The PDK used here is IHP SG13G2 with a modified .lib file: the timing, capacitance and power values were changed, while the .lef, .gds and wire RC files are unchanged. All results below are for the modified .lib, and differ from what the original PDK gives.

File: src/rtl/duck_hunt_pkg.sv
// Shared light-gun definitions: shot FSM states, flash phase encoding and
// counter width, used by the hit detector and the pattern generator.
package duck_hunt_pkg;

  localparam int CNT_W = 19;

  typedef enum logic [2:0] {
    ST_IDLE   = 3'd0,
    ST_ARM    = 3'd1,
    ST_BLACK  = 3'd2,
    ST_WHITE  = 3'd3,
    ST_DECIDE = 3'd4,
    ST_HOLD   = 3'd5
  } zap_state_e;

  typedef enum logic [1:0] {
    FLASH_NORMAL = 2'b00,
    FLASH_BLACK  = 2'b01,
    FLASH_WHITE  = 2'b10
  } flash_phase_e;

  function automatic flash_phase_e phase_of(input zap_state_e s);
    case (s)
      ST_BLACK: phase_of = FLASH_BLACK;
      ST_WHITE: phase_of = FLASH_WHITE;
      default:  phase_of = FLASH_NORMAL;
    endcase
  endfunction

endpackage

File: src/rtl/sync_debounce.sv
// 2-FF synchronizer followed by a press debouncer: level goes high after
// DEBOUNCE_CYCLES consecutive synchronized high samples, drops on any low.
module sync_debounce #(
  parameter int DEBOUNCE_CYCLES = 250000
) (
  input  logic clk,
  input  logic rst_n,
  input  logic din,
  output logic level_o
);
  import duck_hunt_pkg::*;

  localparam int CW = (DEBOUNCE_CYCLES < 2) ? 1 : $clog2(DEBOUNCE_CYCLES + 1);

  logic [1:0]    sync_q, sync_d;
  logic [CW-1:0] cnt_q, cnt_d;
  logic          db_q, db_d;

  always_comb begin
    sync_d = {sync_q[0], din};
    cnt_d  = cnt_q;
    db_d   = db_q;
    if (!sync_q[1]) begin
      cnt_d = '0;
      db_d  = 1'b0;
    end else if (cnt_q == CW'(DEBOUNCE_CYCLES - 1)) begin
      db_d = 1'b1;
    end else begin
      cnt_d = cnt_q + CW'(1);
    end
  end

  always_ff @(posedge clk or negedge rst_n) begin
    if (!rst_n) begin
      sync_q <= '0;
      cnt_q  <= '0;
      db_q   <= 1'b0;
    end else begin
      sync_q <= sync_d;
      cnt_q  <= cnt_d;
      db_q   <= db_d;
    end
  end

  assign level_o = db_q;

endmodule

File: src/rtl/zapper_hit_detect.sv
// Zapper hit detector: on a debounced trigger, flashes one black and one white
// frame, counts photodiode pixels in each, and pulses hit or miss.
module zapper_hit_detect #(
  parameter int DEBOUNCE_CYCLES = 250000,
  parameter int LIGHT_MIN       = 64,
  parameter int DARK_MAX        = 16
) (
  input  logic       clk,
  input  logic       rst_n,
  input  logic       trigger_raw,
  input  logic       light_n,
  input  logic       valid,
  input  logic [9:0] row,
  input  logic [9:0] col,
  output logic [1:0] flash_phase,
  output logic       busy,
  output logic       hit,
  output logic       miss
);
  import duck_hunt_pkg::*;

  // Assert asynchronously, release on the second clk edge after rst_n rises.
  logic [1:0] rst_sync_q, rst_sync_d;
  logic       rst_int_n;

  assign rst_sync_d = {rst_sync_q[0], 1'b1};

  always_ff @(posedge clk or negedge rst_n) begin
    if (!rst_n) rst_sync_q <= '0;
    else        rst_sync_q <= rst_sync_d;
  end

  assign rst_int_n = rst_sync_q[1];

  logic trig_db;

  sync_debounce #(.DEBOUNCE_CYCLES(DEBOUNCE_CYCLES)) u_trig (
    .clk     (clk),
    .rst_n   (rst_int_n),
    .din     (trigger_raw),
    .level_o (trig_db)
  );

  logic [1:0] light_sync_q, light_sync_d;
  assign light_sync_d = {light_sync_q[0], light_n};

  zap_state_e       state_q, state_d;
  logic [CNT_W-1:0] dark_cnt_q, dark_cnt_d;
  logic [CNT_W-1:0] lit_cnt_q, lit_cnt_d;
  logic             sof, light_seen, decide_hit;

  assign sof        = (row == 10'd0) && (col == 10'd0);
  assign light_seen = valid && !light_sync_q[1];
  assign decide_hit = (dark_cnt_q <= CNT_W'(DARK_MAX)) && (lit_cnt_q >= CNT_W'(LIGHT_MIN));

  always_comb begin
    state_d    = state_q;
    dark_cnt_d = dark_cnt_q;
    lit_cnt_d  = lit_cnt_q;
    case (state_q)
      ST_IDLE:   if (trig_db) state_d = ST_ARM;
      ST_ARM: begin
        if (sof) begin
          state_d    = ST_BLACK;
          dark_cnt_d = '0;
          lit_cnt_d  = '0;
        end
      end
      ST_BLACK: begin
        if (light_seen && (dark_cnt_q != '1)) dark_cnt_d = dark_cnt_q + CNT_W'(1);
        if (sof) state_d = ST_WHITE;
      end
      ST_WHITE: begin
        if (light_seen && (lit_cnt_q != '1)) lit_cnt_d = lit_cnt_q + CNT_W'(1);
        if (sof) state_d = ST_DECIDE;
      end
      ST_DECIDE: state_d = ST_HOLD;
      // Park here while the trigger is still held so one press is one shot.
      ST_HOLD:   if (!trig_db) state_d = ST_IDLE;
      default:   state_d = ST_IDLE;
    endcase
  end

  always_ff @(posedge clk or negedge rst_int_n) begin
    if (!rst_int_n) begin
      light_sync_q <= '0;
      state_q      <= ST_IDLE;
      dark_cnt_q   <= '0;
      lit_cnt_q    <= '0;
    end else begin
      light_sync_q <= light_sync_d;
      state_q      <= state_d;
      dark_cnt_q   <= dark_cnt_d;
      lit_cnt_q    <= lit_cnt_d;
    end
  end

  // Outputs decode the state register so reset clears them without a clock.
  assign flash_phase = phase_of(state_q);
  assign busy        = (state_q == ST_ARM) || (state_q == ST_BLACK) ||
                       (state_q == ST_WHITE) || (state_q == ST_DECIDE);
  assign hit         = (state_q == ST_DECIDE) && decide_hit;
  assign miss        = (state_q == ST_DECIDE) && !decide_hit;

endmodule

File: config.mk
export PLATFORM = ihp-sg13g2
export DESIGN_NAME = zapper_hit_detect
export DESIGN_NICKNAME = d
export VERILOG_FILES = /design/src/rtl/duck_hunt_pkg.sv /design/src/rtl/sync_debounce.sv /design/src/rtl/zapper_hit_detect.sv
export SDC_FILE = /design/constraint.sdc
export NUM_CORES = 1
export LEC_CHECK = 0
export ABC_AREA = 1
export BUFFER_PORTS_ARGS = -buffer_cell sg13g2_buf_2
export CAP_MARGIN = 20
export CORE_ASPECT_RATIO = 0.9
export CORE_UTILIZATION = 45
export DETAILED_ROUTE_END_ITERATION = 16
export GPL_TIMING_DRIVEN = 0
export LIB_FILES = /design/modified/sg13g2_stdcell_typ_1p20V_25C.lib
export SLEW_MARGIN = 20
export SYNTH_ARGS = -nofsm -noshare
export SYNTH_HDL_FRONTEND = slang
export SYNTH_SLANG_ARGS = --single-unit
File: constraint.sdc
create_clock -name clk -period 2.5 [get_ports clk]
set_input_delay 0.375 -clock clk [delete_from_list [all_inputs] [get_ports clk]]
set_output_delay 0.375 -clock clk [all_outputs]
set_load 0.03 [all_outputs]
File: ihp-sg13g2_excerpts/config.mk
# From ihp-sg13g2/config.mk (excerpt)
# A value set with ?= is a default, which the design's own settings replace.
export DONT_USE_CELLS += \
sg13g2_lgcp_1 \
sg13g2_sighold \
sg13g2_slgcp_1 \
sg13g2_dfrbp_2
export CORE_MARGIN ?= 17.5
export PLACE_DENSITY ?= 0.65
export MIN_ROUTING_LAYER    ?= Metal2
export MAX_ROUTING_LAYER    ?= Metal5
File: ihp-sg13g2_excerpts/tech.lef
# From ihp-sg13g2/lef/sg13g2_tech.lef (excerpt)
LAYER Metal2
  TYPE ROUTING ;
  DIRECTION VERTICAL ;
  PITCH 0.48 ;
  WIDTH 0.20 ;
END Metal2
LAYER Metal3
  TYPE ROUTING ;
  DIRECTION HORIZONTAL ;
  PITCH 0.42 ;
  WIDTH 0.20 ;
END Metal3
LAYER Metal4
  TYPE ROUTING ;
  DIRECTION VERTICAL ;
  PITCH 0.48 ;
  WIDTH 0.20 ;
END Metal4
LAYER Metal5
  TYPE ROUTING ;
  DIRECTION HORIZONTAL ;
  PITCH 0.42 ;
  WIDTH 0.20 ;
END Metal5
# From ihp-sg13g2/lef/sg13g2_stdcell.lef (excerpt)
SITE CoreSite
  CLASS CORE ;
  SIZE 0.48 BY 3.78 ;
END CoreSite
File: ihp-sg13g2_excerpts/setRC.tcl
# From ihp-sg13g2/setRC.tcl (excerpt)
# Resistance in kohm and capacitance in pF, per um of wire. Final timing uses extracted values instead.
set_layer_rc -layer Metal2 -resistance 2.53519E-03 -capacitance 1.69121E-04
set_layer_rc -layer Metal3 -resistance 1.54329E-03 -capacitance 1.82832E-04
set_layer_rc -layer Metal4 -resistance 6.31424E-04 -capacitance 1.66454E-04
set_layer_rc -layer Metal5 -resistance 6.84051E-04 -capacitance 8.57431E-05
set_wire_rc -signal -resistance 2.07259E-03 -capacitance 1.73072E-04
set_wire_rc -clock -resistance 2.48603E-03 -capacitance 1.44812E-04
File: ihp-sg13g2_excerpts/modified/cells.lib
/* Modified .lib (not the original IHP SG13G2 values) */
/* Excerpt of the modified library that the flow read. It holds, for a selection of cell families,
   the type with the most total area after synthesis of run 1. It also covers part of the worst
   setup path after synthesis of run 1. Some of that path's arcs have their delay table, with only
   the index points near the path's slews and loads. Further tables are examples, with their first
   few index points only. Everything else is left out. */
/* /design/modified/sg13g2_stdcell_typ_1p20V_25C.lib (modified) */
library (sg13g2_stdcell_typ_1p20V_25C) {
  delay_model : table_lookup;
  capacitive_load_unit (1,pf);
  leakage_power_unit : "1pW";
  time_unit : "1ns";
  voltage_unit : "1V";
  nom_voltage : 1.2;
  power_lut_template (POWER_7x7ds1) {
    variable_1 : input_transition_time;
    variable_2 : total_output_net_capacitance;
  }
  lu_table_template (TIMING_DELAY_7x7ds1) {
    variable_1 : input_net_transition;
    variable_2 : total_output_net_capacitance;
  }
  power_lut_template (passive_POWER_7x1ds1) {
    variable_1 : input_transition_time;
  }
  cell (sg13g2_a21oi_1) {
    area : 9.072;
    cell_leakage_power : 60.6728;
    pin (Y) {
      direction : "output";
      function : "!((A1*A2)+B1)";
      max_capacitance : 0.3;
      timing () {
        related_pin : "A1";
        timing_sense : negative_unate;
        timing_type : combinational;
        cell_rise (TIMING_DELAY_7x7ds1) {
          index_1 ("0.0186, 0.0966, 0.174");
          index_2 ("0.001, 0.0234");
          values ( \
            "0.0501939, 0.191212", \
            "0.0777331, 0.225943", \
            "0.0928082, 0.255144" \
          );
        }
      }
    }
    pin (A1) {
      direction : "input";
      capacitance : 0.00298378;
      rise_capacitance : 0.00295606;
      fall_capacitance : 0.0030115;
    }
    pin (A2) {
      direction : "input";
      capacitance : 0.003019;
      rise_capacitance : 0.00306486;
      fall_capacitance : 0.00297313;
    }
    pin (B1) {
      direction : "input";
      capacitance : 0.00284951;
      rise_capacitance : 0.00291931;
      fall_capacitance : 0.00277971;
    }
  }
  cell (sg13g2_and3_1) {
    area : 12.7008;
    cell_leakage_power : 83.5973;
    pin (X) {
      direction : "output";
      function : "(A*B*C)";
      max_capacitance : 0.3;
      timing () {
        related_pin : "A";
        timing_sense : positive_unate;
        timing_type : combinational;
        cell_rise (TIMING_DELAY_7x7ds1) {
          index_1 ("0.0186, 0.0966");
          index_2 ("0.001, 0.0234, 0.039");
          values ( \
            "0.128558, 0.236676, 0.299544", \
            "0.174031, 0.28288, 0.346159" \
          );
        }
      }
    }
    pin (A) {
      direction : "input";
      capacitance : 0.00337251;
      rise_capacitance : 0.00336304;
      fall_capacitance : 0.00338196;
    }
    pin (B) {
      direction : "input";
      capacitance : 0.00334417;
      rise_capacitance : 0.00340018;
      fall_capacitance : 0.00328815;
    }
    pin (C) {
      direction : "input";
      capacitance : 0.0033549;
      rise_capacitance : 0.00342689;
      fall_capacitance : 0.00328291;
    }
  }
  cell (sg13g2_buf_8) {
    area : 23.5872;
    cell_leakage_power : 526.444;
    pin (X) {
      direction : "output";
      function : "A";
      max_capacitance : 2.4;
      timing () {
        related_pin : "A";
        timing_sense : positive_unate;
        timing_type : combinational;
        cell_fall (TIMING_DELAY_7x7ds1) {
          index_1 ("0.0966, 0.174, 0.3294");
          index_2 ("0.001, 0.1872");
          values ( \
            "0.136269, 0.227053", \
            "0.169914, 0.263641", \
            "0.218517, 0.318891" \
          );
        }
      }
    }
    pin (A) {
      direction : "input";
      capacitance : 0.00985065;
      rise_capacitance : 0.0100152;
      fall_capacitance : 0.00968613;
    }
  }
  cell (sg13g2_dfrbpq_1) {
    area : 48.9888;
    cell_leakage_power : 418.623;
    pin (Q) {
      direction : "output";
      function : "IQ";
      max_capacitance : 0.3;
      timing () {
        related_pin : "CLK";
        timing_sense : non_unate;
        timing_type : rising_edge;
        cell_rise (TIMING_DELAY_7x7ds1) {
          index_1 ("0.0186, 0.0966");
          index_2 ("0.001, 0.0234, 0.039");
          values ( \
            "0.190701, 0.270298, 0.323144", \
            "0.236537, 0.316836, 0.369823" \
          );
        }
      }
    }
    pin (CLK) {
      direction : "input";
      capacitance : 0.00288047;
      rise_capacitance : 0.00308812;
      fall_capacitance : 0.0026382;
      internal_power () {
        rise_power (passive_POWER_7x1ds1) {
          index_1 ("0.0186, 0.0966");
          values ( \
            "0.0118201, 0.0114067" \
          );
        }
      }
    }
    pin (D) {
      direction : "input";
      capacitance : 0.0014764;
      rise_capacitance : 0.00146591;
      fall_capacitance : 0.00148691;
    }
    pin (RESET_B) {
      direction : "input";
      capacitance : 0.00529013;
      rise_capacitance : 0.00530045;
      fall_capacitance : 0.00528152;
    }
    ff (IQ,IQN) {
      clear : "RESET_B'";
      clocked_on : "CLK";
      next_state : "D";
    }
  }
  cell (sg13g2_inv_1) {
    area : 5.4432;
    cell_leakage_power : 54.8128;
    pin (Y) {
      direction : "output";
      function : "!(A)";
      max_capacitance : 0.3;
      timing () {
        related_pin : "A";
        timing_sense : negative_unate;
        timing_type : combinational;
        cell_rise (TIMING_DELAY_7x7ds1) {
          index_1 ("0.0186, 0.0966, 0.174");
          index_2 ("0.001, 0.0234");
          values ( \
            "0.0296132, 0.122252", \
            "0.0573601, 0.183426", \
            "0.0712214, 0.231883" \
          );
        }
      }
      internal_power () {
        related_pin : "A";
        rise_power (POWER_7x7ds1) {
          index_1 ("0.0186, 0.0966, 0.174");
          index_2 ("0.001, 0.0234, 0.039");
          values ( \
            "0.00124506, 0.00160107, 0.00159618", \
            "0.00124469, 0.0014029, 0.00146576", \
            "0.00139515, 0.00135722, 0.0013952" \
          );
        }
      }
    }
    pin (A) {
      direction : "input";
      capacitance : 0.00326889;
      rise_capacitance : 0.00332789;
      fall_capacitance : 0.00320991;
    }
  }
  cell (sg13g2_nand2_1) {
    area : 7.2576;
    cell_leakage_power : 47.9349;
    pin (Y) {
      direction : "output";
      function : "!(A*B)";
      max_capacitance : 0.3;
      internal_power () {
        related_pin : "B";
        rise_power (POWER_7x7ds1) {
          index_1 ("0.0186, 0.0966, 0.174");
          index_2 ("0.001, 0.0234, 0.039");
          values ( \
            "0.00205242, 0.00220766, 0.00218169", \
            "0.00189191, 0.00206443, 0.00206989", \
            "0.00201432, 0.00199954, 0.00203859" \
          );
        }
      }
    }
    pin (A) {
      direction : "input";
      capacitance : 0.00378057;
      rise_capacitance : 0.00383521;
      fall_capacitance : 0.00372593;
    }
    pin (B) {
      direction : "input";
      capacitance : 0.00390134;
      rise_capacitance : 0.0040558;
      fall_capacitance : 0.00374686;
    }
  }
  cell (sg13g2_nand3_1) {
    area : 9.072;
    pin (Y) {
      direction : "output";
      function : "!(A*B*C)";
      max_capacitance : 0.3;
      timing () {
        related_pin : "A";
        timing_sense : negative_unate;
        timing_type : combinational;
        cell_rise (TIMING_DELAY_7x7ds1) {
          index_1 ("0.0966, 0.174");
          index_2 ("0.001, 0.0234");
          values ( \
            "0.0404212, 0.108542", \
            "0.0500548, 0.136549" \
          );
        }
      }
    }
    pin (A) {
      direction : "input";
      capacitance : 0.0037725;
      rise_capacitance : 0.00381962;
      fall_capacitance : 0.00372538;
    }
    pin (B) {
      direction : "input";
      capacitance : 0.00394243;
      rise_capacitance : 0.00408053;
      fall_capacitance : 0.00380433;
    }
    pin (C) {
      direction : "input";
      capacitance : 0.00390271;
      rise_capacitance : 0.00406133;
      fall_capacitance : 0.0037441;
    }
  }
  cell (sg13g2_nor2_1) {
    area : 7.2576;
    cell_leakage_power : 61.3634;
    pin (Y) {
      direction : "output";
      function : "!(A+B)";
      max_capacitance : 0.3;
    }
    pin (A) {
      direction : "input";
      capacitance : 0.00343597;
      rise_capacitance : 0.00340376;
      fall_capacitance : 0.00346817;
    }
    pin (B) {
      direction : "input";
      capacitance : 0.00329854;
      rise_capacitance : 0.00338183;
      fall_capacitance : 0.00321523;
    }
  }
  cell (sg13g2_nor2b_2) {
    area : 12.7008;
    pin (Y) {
      direction : "output";
      function : "!(A+!B_N)";
      max_capacitance : 0.6;
      timing () {
        related_pin : "A";
        timing_sense : negative_unate;
        timing_type : combinational;
        cell_rise (TIMING_DELAY_7x7ds1) {
          index_1 ("0.0966, 0.174");
          index_2 ("0.001, 0.0468");
          values ( \
            "0.0610533, 0.240669", \
            "0.0734268, 0.280628" \
          );
        }
      }
    }
    pin (A) {
      direction : "input";
      capacitance : 0.00640896;
      rise_capacitance : 0.00658562;
      fall_capacitance : 0.00623232;
    }
    pin (B_N) {
      direction : "input";
      capacitance : 0.00302893;
      rise_capacitance : 0.00307927;
      fall_capacitance : 0.00297859;
    }
  }
  cell (sg13g2_o21ai_1) {
    area : 9.072;
    cell_leakage_power : 107.644;
    pin (Y) {
      direction : "output";
      function : "!((A1+A2)*B1)";
      max_capacitance : 0.3;
      timing () {
        related_pin : "A1";
        timing_sense : negative_unate;
        timing_type : combinational;
        cell_rise (TIMING_DELAY_7x7ds1) {
          index_1 ("0.0186, 0.0966, 0.174");
          index_2 ("0.001, 0.0234");
          values ( \
            "0.0735256, 0.24599", \
            "0.104883, 0.281635", \
            "0.125272, 0.312142" \
          );
        }
      }
    }
    pin (A1) {
      direction : "input";
      capacitance : 0.00374242;
      rise_capacitance : 0.00384524;
      fall_capacitance : 0.0036396;
    }
    pin (A2) {
      direction : "input";
      capacitance : 0.00370807;
      rise_capacitance : 0.00391557;
      fall_capacitance : 0.00350056;
    }
    pin (B1) {
      direction : "input";
      capacitance : 0.00356269;
      rise_capacitance : 0.00366258;
      fall_capacitance : 0.0034628;
    }
  }
  cell (sg13g2_tiehi) {
    area : 7.2576;
    cell_leakage_power : 29.6137;
    pin (L_HI) {
      direction : "output";
      function : "1";
    }
  }
}
Results with the modified .lib:
Cells and area after synthesis of run 1, for the excerpt's cell types --
Instances and area:
- dfrbpq_1 | number 66, area 3233.3 um^2
- nand2_1 | number 118, area 856.4 um^2
- nand3_1 | number 50, area 453.6 um^2
- inv_1 | number 58, area 315.7 um^2
- a21oi_1 | number 34, area 308.4 um^2
- nor2_1 | number 34, area 246.8 um^2
- o21ai_1 | number 26, area 235.9 um^2
- buf_8 | number 6, area 141.5 um^2
- nor2b_2 | number 8, area 101.6 um^2
- and3_1 | number 1, area 12.7 um^2
- tiehi | number 1, area 7.3 um^2
- other types (10) | number 73, area 709.4 um^2
- total | number 475, area 6622.6 um^2

Slew, load and delay along the worst setup path after synthesis of run 1 --
Ideal clock, no wire load.
Launch: kind flip-flop to flip-flop, launch clock arrival 0.0000 ns
Arc by arc:
- dfrbpq_1 | pins CLK->Q, edge in and out rise->rise, input transition 0.0000 ns, fanout 5, load 0.0190 pF, arc delay 0.2436 ns
- nand3_1 | pins B->Y, edge in and out rise->fall, input transition 0.1052 ns, fanout 3, load 0.0130 pF, arc delay 0.1302 ns
- nor2b_2 | pins A->Y, edge in and out fall->rise, input transition 0.1111 ns, fanout 3, load 0.0110 pF, arc delay 0.1039 ns
- nand4_1 | pins A->Y, edge in and out rise->fall, input transition 0.0928 ns, fanout 3, load 0.0129 pF, arc delay 0.1484 ns
- nor2b_2 | pins A->Y, edge in and out fall->rise, input transition 0.1481 ns, fanout 3, load 0.0110 pF, arc delay 0.1127 ns
- nand4_1 | pins A->Y, edge in and out rise->fall, input transition 0.0991 ns, fanout 3, load 0.0129 pF, arc delay 0.1503 ns
- nor2b_2 | pins A->Y, edge in and out fall->rise, input transition 0.1486 ns, fanout 4, load 0.0149 pF, arc delay 0.1294 ns
- nand4_1 | pins A->Y, edge in and out rise->fall, input transition 0.1161 ns, fanout 3, load 0.0132 pF, arc delay 0.1567 ns
- nor2b_2 | pins A->Y, edge in and out fall->rise, input transition 0.1524 ns, fanout 6, load 0.0210 pF, arc delay 0.1569 ns
- nand4_1 | pins A->Y, edge in and out rise->fall, input transition 0.1438 ns, fanout 2, load 0.0074 pF, arc delay 0.1236 ns
- nand3_1 | pins A->Y, edge in and out fall->rise, input transition 0.1098 ns, fanout 2, load 0.0175 pF, arc delay 0.0944 ns
- nand2_2 | pins A->Y, edge in and out rise->fall, input transition 0.0792 ns, fanout 10, load 0.0432 pF, arc delay 0.1243 ns
- buf_8 | pins A->X, edge in and out fall->fall, input transition 0.1154 ns, fanout 10, load 0.0373 pF, arc delay 0.1623 ns
- nand2_1 | pins A->Y, edge in and out fall->rise, input transition 0.0444 ns, fanout 1, load 0.0038 pF, arc delay 0.0317 ns
- nand2_1 | pins A->Y, edge in and out rise->fall, input transition 0.0316 ns, fanout 1, load 0.0015 pF, arc delay 0.0296 ns
End of the path: data arrival time 1.8981 ns, required time 2.3561 ns, path slack 0.4580 ns

Results with the modified .lib:
==> flow_metrics.py, run 1 <==
metrics = {
    "run_status": {
        "status": "complete, but fails checks",
        "violations": "fanout limit, setup timing",
    },
    "power_and_ir_drop": {
        "switchingPower_w": 0.000366,
        "pwr-share-comb": 0.016,
        "seq_power_share": 0.651,
        "leakagePower_nw": 239,
        "internal_power_w": 0.00198,
        "clkPwrFrac": 0.333,
        "vdd_drop_max_mv": 5.15,
        "power.share.switching": 0.156,
        "power_w": 0.00235,
        "cellPowerDensity_nw_per_um2": 276,
    },
    "floorplanning": {
        "dieHeight_um": 150,
        "die_area_um2": 24400,
        "die_w_um": 163,
        "start_util": 0.459,
        "coreArea_um2": 14400,
        "rows": 30,
        "ios": 30,
        "n_tap_cell": 0,
    },
    "placed_design": {
        "numPortBuffers": 29,
        "place_hpwl_mm": 8.98,
        "place.gp.congestion": 0.592,
        "place_inst": 532,
    },
    "worst_setup_path": {
        "worst_path_max_delay_cell": "dfrbpq_2",
        "cpMostUsedCell": "buf_1",
        "startpoint_type": "flop",
        "arrival_ns": 2.95,
        "criticalPathCategory": "flop to flop",
        "cp_slowest_stage_delay_ns": 0.25,
        "critPathBufInv": 15,
        "r2r_end": "dark_cnt_q[5]$_DFFE_PN0P_",
        "path_cells": "nand3_1 -> nor2b_2 -> buf_1 -> buf_1 -> buf_1 -> buf_1 -> buf_1 -> buf_1 -> buf_1 -> buf_1 -> buf_1 -> buf_1 -> buf_1 -> buf_1 -> buf_1 -> buf_1 -> inv_2 -> nor2_2 -> o21ai_1 -> nor2b_1 -> nand2_1 -> nand2_1",
        "r2r_cells": 22,
        "r2r_slack_ns": -0.09,
        "crit_fanout": 4,
        "crit_family": "buffers and inverters",
        "cp-end-kind": "flop",
        "reg2reg_from": "dark_cnt_q[1]$_DFFE_PN0P_",
        "crit_required_ns": 2.86,
    },
    "clocking": {
        "cts_tree": "done",
        "clk_path_buf_depth": 2,
        "clk_pin_slew_ns": 0.05,
        "clk_latency_ns": 0.50,
        "numCtsBuffers": 17,
        "clock_sinks": 66,
        "htreeDepth": 4,
        "ctsRootBufferMaster": "buf_4",
    },
    "route": {
        "vias": 3769,
        "drt-initial-drc-count": 270,
        "viasPerCell": 5.69,
        "detail-route-antenna-nets": 0,
        "drt-wirelength-per-cell_um": 20.7,
        "drcViolationCount": 0,
        "finalWirelength_mm": 13.7,
        "firstDrtPassIters": 4,
    },
    "yosys": {
        "ys_warn_count": 1,
        "synth_cells": 475,
        "ys_ff_latch": 66,
        "synth_area_um2": 6620,
        "yosysTopAreaCell": "dfrbpq_1",
        "synthTopCellsByArea": "dfrbpq_1, nand2_1, nand3_1",
        "synth_top_area_share": 0.488,
        "avgSynthCellArea_um2": 13.9,
        "ys_seq_area_frac": 0.488,
        "syn_nets": 500,
        "synth_cell_type_count": 21,
    },
    "timing": {
        "slew_viol_final": 0,
        "min_period_ns": 2.59,
        "max_freq_mhz": 386,
        "fin_tns_setup_ns": -0.160,
        "fanout_violations": 1,
        "tightest_slew_ns": 0.352,
        "slew_headroom": 0.860,
        "setup_viol": 2,
        "min_period_over_period": 1.04,
        "fin_ws_ns": -0.0911,
        "hold_violations": 0,
        "skew_ns": 0.00357,
        "grt_setup_unrepaired": "yes",
    },
    "final_layout": {
        "nNetsFinal": 675,
        "most-common-layout-cells": "buf_1, nand2_1, dfrbpq_1, inv_1, nand3_1",
        "stdcell_count": 662,
        "drive_above_1_share": 0.163,
        "areaGrowthSynthToFinish_pct": 28.4,
        "antenna_cells": 0,
        "final_common_cell": "buf_1",
    },
    "grt": {
        "grt_pass1_wl_mm": 21.0,
        "grt_max_degree": 17,
        "antenna_found_initial": 0,
        "grtUsageTotal": 0.0752,
        "grt_overflow": 0,
        "grt_pass1_vias": 3482,
    },
    "run": {
        "maxCapViolations": 0,
    },
    "worst_hold_path": {
        "worst_hold_path_type": "input port to async pin",
    },
}
## stage by stage
step	utilization	instance area (um2)	hold WS, ns	worst slack (ns)
after floorplan	-	6620	0.226	0.458
after global placement	0.477	6890	0.230	0.0191
after detailed placement	0.491	7090	0.229	-0.543
after CTS	0.552	7970	0.0821	0.00112
after global routing	0.590	8500	0.0507	-0.155
final	0.590	8500	0.0958	-0.0911
## cell type report
type	instances	area, um2
clock buffer	31	519
sequential	66	3240
fill	785	5920
multi-input combinational	336	2900
tie	1	7.26
buffer	14	203
timing repair buffer	156	1310
inverter	58	319
## how the worst max path moves through the flow
stage | startpoint | slack (ns) | cells after the start | end
after floorplan | dark_cnt_q[0]$_DFFE_PN0P_ | 0.46 | 14 | dark_cnt_q[16]$_DFFE_PN0P_
final | dark_cnt_q[1]$_DFFE_PN0P_ | -0.09 | 22 | dark_cnt_q[5]$_DFFE_PN0P_
after global routing | dark_cnt_q[0]$_DFFE_PN0P_ | -0.16 | 22 | dark_cnt_q[5]$_DFFE_PN0P_
after global placement | rst_sync_q[1]$_DFF_PN0_ | 0.02 | 0 | dark_cnt_q[3]$_DFFE_PN0P_
after detailed placement | lit_cnt_q[0]$_DFFE_PN0P_ | -0.54 | 16 | lit_cnt_q[16]$_DFFE_PN0P_
after CTS | state_q[0]$_DFFE_PN0P_ | 0.001 | 8 | busy
## kinds of logic (layout without fill, tap and decap cells)
kind of cell | count (synthesis) | count (layout) | synth area share
AOI/OAI and AO/OA | 60 | 60 | 0.0822
buffers and inverters | 72 | 259 | 0.0778
DFF | 66 | 66 | 0.488
other | 1 | 1 | 0.00110
and+or+nand+nor | 276 | 276 | 0.351
## synthesized netlist by cell type (all sizes together)
library cell  number
nor2b             25
tiehi              1
and3               1
nand2            120
nor2              35
nand2b             5
nor3              12
o21ai             26
a21oi             34
inv               58
buf               14
dfrbpq            66
nand3             50
and2               1
nor4              11
nand4             16
## metal layers
layer   GRT usage  up-vias  wire length (um)
Metal1          -     1978                 -
Metal2      0.189     1687              7190
Metal3      0.120      104              5970
Metal4          0        0               522
Metal5          0        -                 0
## repair_timing
item / 4_1_cts / 5_1_grt
endpoints found under the setup margin: 36 / 24
gates resized for setup: 18 / 25
hold buffers: 2 / 0
endpoints found under the hold margin: 2 / 0
setup buffers: 39 / 66
pin swaps: 2 / 6
## power by group through the flow
stage	clock, W	combinational (W)	sequential [W]
after floorplan	0	0.00000704	0.00156
after global placement	0	0.0000185	0.00157
after CTS	0.000796	0.0000390	0.00153
final	0.000781	0.0000385	0.00153
after detailed placement	0	0.0000371	0.00155
after global routing	0.000852	0.0000434	0.00152
## flip-flops by register name (all words and copies together), names as in the netlist
register,count
light_sync_q,2
u_trig.cnt_q,18
dark_cnt_q,19
state_q,3
u_trig.sync_q,2
lit_cnt_q,19
rst_sync_q,2
u_trig.level_o,1
No activity file was read; power rests on OpenSTA's default activity.
==> inputs of run 2 (changes only) <==
--- a/config.mk
+++ b/config.mk
@@ -5,14 +5,18 @@
 export SDC_FILE = /design/constraint.sdc
 export NUM_CORES = 1
 export LEC_CHECK = 0
-export ABC_AREA = 1
+export ABC_AREA = 0
 export BUFFER_PORTS_ARGS = -buffer_cell sg13g2_buf_2
 export CAP_MARGIN = 20
+export CELL_PAD_IN_SITES_DETAIL_PLACEMENT = 1
+export CELL_PAD_IN_SITES_GLOBAL_PLACEMENT = 2
 export CORE_ASPECT_RATIO = 0.9
-export CORE_UTILIZATION = 45
+export CORE_UTILIZATION = 40
 export DETAILED_ROUTE_END_ITERATION = 16
 export GPL_TIMING_DRIVEN = 0
 export LIB_FILES = /design/modified/sg13g2_stdcell_typ_1p20V_25C.lib
+export PLACE_DENSITY_LB_ADDON = 0.1
+export SKIP_LAST_GASP = 1
 export SLEW_MARGIN = 20
 export SYNTH_ARGS = -nofsm -noshare
 export SYNTH_HDL_FRONTEND = slang
Results with the modified .lib:
==> run 2 against run 1 <==
Compared with the run above: the flow finishes with violations (fanout limit); register-to-register slack better by 0.27 ns; cell area is 9.4% lower; non-clock buffer count is 88 lower; hold slack worse by 0.0050 ns; combinational power is 22% higher; total power is 0.79% lower; synthesized cell count is 11% lower; clock skew is 0.00099 ns higher; core utilization is 10 points lower; critical endpoint is now dark_cnt_q[15]$_DFFE_PN0P_; largest cell class unchanged; largest power group unchanged.
==> flow_metrics.py, run 2 <==
metrics = {
    "yosys": {
        "ys_warn_count": 1,
        "synth_top_area_share": 0.488,
        "synth_cells": 422,
        "synth_area_um2": 6620,
        "synth_ff_type": "dfrbpq_1",
        "syn_nets": 447,
        "ys_ff_latch": 66,
        "synthTopCellsByCount": "dfrbpq_1, a21oi_1, inv_1, nor2_1, nand3_1",
        "yosysTopAreaCell": "dfrbpq_1",
        "ys_seq_area_frac": 0.488,
        "synthTopCellsByArea": "dfrbpq_1, a21oi_1, nand4_1",
        "avgSynthCellArea_um2": 15.7,
        "synth_cell_type_count": 34,
        "post-synth-top-count-cell": "dfrbpq_1",
    },
    "route": {
        "firstDrtPassIters": 4,
        "finalWirelength_mm": 14.4,
        "drt-wirelength-per-cell_um": 27.8,
        "drcViolationCount": 0,
        "metal3_length_mm": 6.67,
        "detail-route-antenna-nets": 0,
        "vias": 3386,
        "wl_metal2_mm": 7.51,
        "wl_metal4_um": 210,
        "drt-initial-drc-count": 172,
        "viasPerCell": 6.55,
    },
    "final_layout": {
        "antenna_cells": 0,
        "most-common-layout-cells": "dfrbpq_1, buf_2, a21oi_1, inv_1, nor2_1",
        "finish.instance_area_um2": 7700,
        "nNetsFinal": 530,
        "drive_above_1_share": 0.161,
        "final_common_cell": "dfrbpq_1",
        "areaGrowthSynthToFinish_pct": 16.3,
        "top_regs": "dark_cnt_q: 19 flops, lit_cnt_q: 19 flops, u_trig.cnt_q: 18 flops",
    },
    "clocking": {
        "cts_tree": "done",
        "ctsRootBufferMaster": "buf_4",
        "clk_path_buf_depth": 2,
        "clk_pin_slew_ns": 0.05,
        "clock_sinks": 66,
        "clk_latency_ns": 0.50,
        "numCtsBuffers": 17,
        "htreeDepth": 4,
    },
    "placed_design": {
        "place_area_um2": 7110,
        "pre_cts_ws_ns": -0.362,
        "place.gp.congestion": 0.574,
        "place_hpwl_mm": 10.5,
        "numPortBuffers": 29,
    },
    "worst_setup_path": {
        "criticalPathCategory": "flop to flop",
        "r2r_cells": 11,
        "critPathBufInv": 6,
        "cp-end-kind": "flop",
        "r2r_slack_ns": 0.18,
        "critPathCapture": "dark_cnt_q[15]$_DFFE_PN0P_",
        "arrival_ns": 2.65,
        "cp-startpoint": "dark_cnt_q[0]$_DFFE_PN0P_",
        "worst_path_max_delay_cell": "dfrbpq_1",
        "cp_slowest_stage_delay_ns": 0.25,
        "crit_fanout": 8,
        "crit_family": "buffers and inverters",
        "reg2reg_from": "dark_cnt_q[0]$_DFFE_PN0P_",
        "crit_required_ns": 2.83,
        "path_cells": "buf_8 -> buf_1 -> nand4_1 -> nor4_2 -> a21o_2 -> buf_8 -> buf_2 -> nand2_2 -> buf_8 -> buf_1 -> a22oi_1",
        "worstSetupPathDepth": 11,
        "cpMostUsedCell": "buf_8",
        "r2r_end": "dark_cnt_q[15]$_DFFE_PN0P_",
        "startpoint_type": "flop",
    },
    "grt": {
        "grt_max_degree": 17,
        "grt_overflow": 0,
        "grt_pass1_wl_mm": 23.3,
        "grtUsageTotal": 0.0768,
        "antenna_found_initial": 0,
        "grt_pass1_vias": 3544,
    },
    "timing": {
        "max_freq_mhz": 431,
        "min_period_over_period": 0.928,
        "skew_ns": 0.00456,
        "setup_viol": 0,
        "min_period_ns": 2.32,
        "grt_setup_unrepaired": "no",
        "fin_tns_setup_ns": 0,
        "tightest_slew_ns": 0.608,
        "slew_headroom": 0.757,
        "fin_ws_ns": 0.179,
        "hold_violations": 0,
        "slew_viol_final": 0,
        "fanout_violations": 1,
        "whs_ns": 0.0908,
    },
    "floorplanning": {
        "rows": 31,
        "n_tap_cell": 0,
        "die_area_um2": 26800,
        "start_util": 0.418,
        "dieHeight_um": 157,
        "ios": 30,
        "coreArea_um2": 15900,
        "die_w_um": 171,
    },
    "worst_hold_path": {
        "worst_hold_path_type": "input port to async pin",
    },
    "power_and_ir_drop": {
        "cellPowerDensity_nw_per_um2": 302,
        "vdd_drop_max_mv": 8.31,
        "leakagePower_nw": 280,
        "power_w": 0.00233,
    },
    "run": {
        "maxCapViolations": 0,
    },
    "run_status": {
        "status": "complete, but fails checks",
        "violations": "fanout limit",
    },
}
[run 2: cell count changes after synthesis, sizes merged, moves of 10 or more]
cell / change
a21oi: +10
a22oi: +19
inv: -18
nand2: -101
nand3: -18
nand4: +14
nor2b: -20
[run 2: worst min-delay path by stage]
stage | depth (start not counted) | endpoint | slack, ns
2_1_floorplan | 0 | light_sync_q[1]$_DFF_PN0_ | 0.23
3_3_place_gp | 0 | light_sync_q[1]$_DFF_PN0_ | 0.23
3_5_place_dp | 0 | light_sync_q[1]$_DFF_PN0_ | 0.23
4_1_cts | 1 | rst_sync_q[0]$_DFF_PN0_ | 0.06
5_1_grt | 1 | rst_sync_q[1]$_DFF_PN0_ | 0.04
6_report | 1 | rst_sync_q[0]$_DFF_PN0_ | 0.09
[run 2: metal layers]
metal	GRT usage	share of wire
Metal2	0.187	0.52
Metal4	0	0.015
Metal5	0	0
Metal3	0.126	0.46
[run 2: timing repair]
item / 4_1_cts / 5_1_grt
gates cloned: 0 / 0
endpoints found under the setup margin: 18 / 20
pin swaps: 2 / 1
hold buffers: 2 / 0
resized for setup: 2 / 7
endpoints found under the hold margin: 2 / 0
setup buffers: 2 / 1
[run 2: layout make-up]
cell class / instances / area, um2
tie: 1 / 7.26
timing repair buffer: 64 / 550
multi-input combinational: 297 / 2950
fill: 1101 / 8160
clock buffer: 31 / 519
inverter: 40 / 223
buffer: 18 / 218
sequential: 66 / 3230
[run 2: logic make-up after synthesis]
group	share of synthesized area
buffers and inverters	0.0657
DFF	0.488
muxes	0.00822
other	0.00110
xor gates and xnor gates	0.0241
and+or+nand+nor	0.265
AOI/OAI and AO/OA	0.147
[run 2: worst register-to-register path, stage by stage (launching register included)]
cell      delay (ns)
dfrbpq_1        0.25
buf_8           0.12
buf_1           0.24
nand4_1         0.20
nor4_2          0.22
a21o_2          0.19
buf_8           0.11
buf_2           0.20
nand2_2         0.10
buf_8           0.14
buf_1           0.24
a22oi_1         0.16
[run 2: report_power, final]
group | total, W | switching (W) | internal [W]
Combinational | 0.0000468 | 0.0000313 | 0.0000155
Sequential | 0.00149 | 0.00000928 | 0.00148
Clock | 0.000792 | 0.000349 | 0.000443
[run 2: per-stage QoR]
stage | cells | utilization
floorplan | 422 | -
global placement | 451 | 0.434
detailed placement | 481 | 0.448
CTS | 516 | 0.484
global route | 517 | 0.486
finish | 517 | 0.486
==> inputs of run 3 (changes only) <==
--- a/config.mk
+++ b/config.mk
@@ -15,7 +15,7 @@
 export DETAILED_ROUTE_END_ITERATION = 16
 export GPL_TIMING_DRIVEN = 0
 export LIB_FILES = /design/modified/sg13g2_stdcell_typ_1p20V_25C.lib
-export PLACE_DENSITY_LB_ADDON = 0.1
+export PLACE_DENSITY = 0.88
 export SKIP_LAST_GASP = 1
 export SLEW_MARGIN = 20
 export SYNTH_ARGS = -nofsm -noshare
Results with the modified .lib:
==> run 3 against run 2 <==
Compared with the run above: non-clock buffer count is the same; sequential cell count unchanged; highest routed layer is now Metal5; critical path type unchanged; largest power group unchanged; via count is 1.9% higher; core utilization fell by 0.080 points; the run still ends with fanout limit unresolved; largest cell class unchanged.
==> flow_metrics.py, run 3 (synthesis results as in run 2) <==
metrics = {
    "floorplanning": {
        "die_w_um": 171,
        "coreArea_um2": 15900,
        "n_tap_cell": 0,
        "dieHeight_um": 157,
        "rows": 31,
        "ios": 30,
        "die_area_um2": 26800,
        "start_util": 0.418,
    },
    "timing": {
        "min_period_ns": 2.28,
        "slew_viol_final": 0,
        "fanout_violations": 1,
        "max_freq_mhz": 438,
        "grt_setup_unrepaired": "no",
        "slew_headroom": 0.763,
        "tightest_slew_ns": 0.595,
        "min_period_over_period": 0.913,
        "skew_ns": 0.00637,
        "hold_violations": 0,
        "setup_viol": 0,
    },
    "grt": {
        "grt_max_degree": 17,
        "grt_pass1_vias": 3618,
        "grt_pass1_wl_mm": 23.8,
        "antenna_found_initial": 0,
        "grtUsageTotal": 0.0781,
        "grt_overflow": 0,
    },
    "power_and_ir_drop": {
        "power_w": 0.00233,
        "leakagePower_nw": 276,
        "cellPowerDensity_nw_per_um2": 303,
        "vdd_drop_max_mv": 6.90,
    },
    "worst_setup_path": {
        "cp_slowest_stage_delay_ns": 0.30,
        "worst_path_max_delay_cell": "buf_1",
        "cp-end-kind": "flop",
        "cpMostUsedCell": "buf_1",
        "startpoint_type": "flop",
        "crit_required_ns": 2.87,
        "path_cells": "buf_8 -> buf_1 -> nand4_1 -> nor4_2 -> buf_1 -> a21oi_1 -> buf_4 -> buf_1 -> a22oi_1 -> o21ai_1",
        "crit_fanout": 8,
        "criticalPathCategory": "flop to flop",
        "arrival_ns": 2.65,
        "r2r_cells": 10,
    },
    "placed_design": {
        "numPortBuffers": 29,
        "place_inst": 481,
        "place_hpwl_mm": 10.5,
        "place.gp.congestion": 0.450,
    },
    "clocking": {
        "cts_tree": "done",
        "ctsRootBufferMaster": "buf_4",
        "clock_sinks": 66,
        "numCtsBuffers": 17,
        "clk_latency_ns": 0.51,
        "htreeDepth": 4,
        "clk_path_buf_depth": 2,
        "clk_pin_slew_ns": 0.05,
    },
    "route": {
        "firstDrtPassIters": 6,
        "drt-wirelength-per-cell_um": 27.9,
        "vias": 3451,
        "drt-initial-drc-count": 243,
        "detail-route-antenna-nets": 0,
        "viasPerCell": 6.68,
        "drcViolationCount": 0,
        "finalWirelength_mm": 14.4,
    },
    "final_layout": {
        "final_common_cell": "dfrbpq_1",
        "stdcell_count": 517,
        "areaGrowthSynthToFinish_pct": 16.1,
        "nNetsFinal": 530,
        "top_regs": "dark_cnt_q: 19 flops, lit_cnt_q: 19 flops, u_trig.cnt_q: 18 flops",
        "antenna_cells": 0,
        "drive_above_1_share": 0.153,
        "most-common-layout-cells": "dfrbpq_1, buf_2, a21oi_1, buf_1, inv_1",
    },
    "run_status": {
        "violations": "fanout limit",
        "status": "complete, but fails checks",
    },
    "run": {
        "maxCapViolations": 0,
    },
    "worst_hold_path": {
        "worst_hold_path_type": "input port to async pin",
    },
}
run 3: changes by cell type in the layout (fill, tap and decap cells not counted):
| cell | delta |
|---|---|
| buf_4 | -1 |
| buf_2 | -3 |
| buf_1 | +4 |
run 3: final timing paths:
kind / start / to / slack [ns]
max: dark_cnt_q[0]$_DFFE_PN0P_ / dark_cnt_q[7]$_DFFE_PN0P_ / 0.22
min: rst_n / rst_sync_q[1]$_DFF_PN0_ / 0.08
max reg2reg: dark_cnt_q[0]$_DFFE_PN0P_ / dark_cnt_q[7]$_DFFE_PN0P_ / 0.22
min reg2reg: light_sync_q[0]$_DFF_PN0_ / light_sync_q[1]$_DFF_PN0_ / 0.25
max in group asynchronous: rst_sync_q[1]$_DFF_PN0_ / dark_cnt_q[18]$_DFFE_PN0P_ / 1.01
min in group clk: row[4] / state_q[2]$_DFFE_PN0P_ / 0.18
run 3: through the flow:
step	instance area [um2]	hold slack, ns	setup TNS [ns]	setup slack [ns]	utilization
5_1_grt	7690	0.0465	0	0.0353	0.485
6_report	7690	0.0850	0	0.216	0.485
4_1_cts	7670	0.0634	0	0.0701	0.484
2_1_floorplan	6620	0.226	0	0.609	-
3_3_place_gp	6890	0.228	-1.16	-0.0396	0.434
3_5_place_dp	7110	0.232	-2.23	-0.309	0.448
run 3: cell type report:
| type | count | area [um2] |
|---|---|---|
| repair buffers | 64 | 537 |
| tie cells | 1 | 7.26 |
| multi-input cells | 297 | 2950 |
| fillers | 1116 | 8170 |
| plain buffers | 18 | 218 |
| inverters | 40 | 223 |
| clock buffers | 31 | 519 |
| flip-flops and latches | 66 | 3230 |
run 3: worst max-delay path, delay by kind of cell (launching register included):
kind / cells / cell delay (ns)
flip-flops: 1 / 0.25
AO/OA/AOI/OAI: 3 / 0.45
AND/OR/NAND/NOR: 2 / 0.39
buffers and inverters: 5 / 1.06
run 3: per-layer routing:
| layer | track usage | wire [um] | vias up |
|---|---|---|---|
| Metal4 | 0.00137 | 368 | 4 |
| Metal5 | 0 | 14 | - |
| Metal3 | 0.109 | 5670 | 74 |
| Metal1 | - | - | 1745 |
| Metal2 | 0.214 | 8360 | 1628 |
run 3: power breakdown:
group | switching (W) | internal, W | total [W]
clock | 0.000355 | 0.000444 | 0.000799
combinational | 0.0000314 | 0.0000155 | 0.0000469
sequential | 0.00000991 | 0.00148 | 0.00149
run 3: what timing repair did:
| action | 4_1_cts | 5_1_grt |
|---|---|---|
| endpoints found under the hold margin | 2 | 0 |
| hold buffers | 2 | 0 |
| pin swaps | 2 | 1 |
| setup buffers | 2 | 1 |
| resized for setup | 1 | 3 |
| setup endpoints to repair | 12 | 19 |
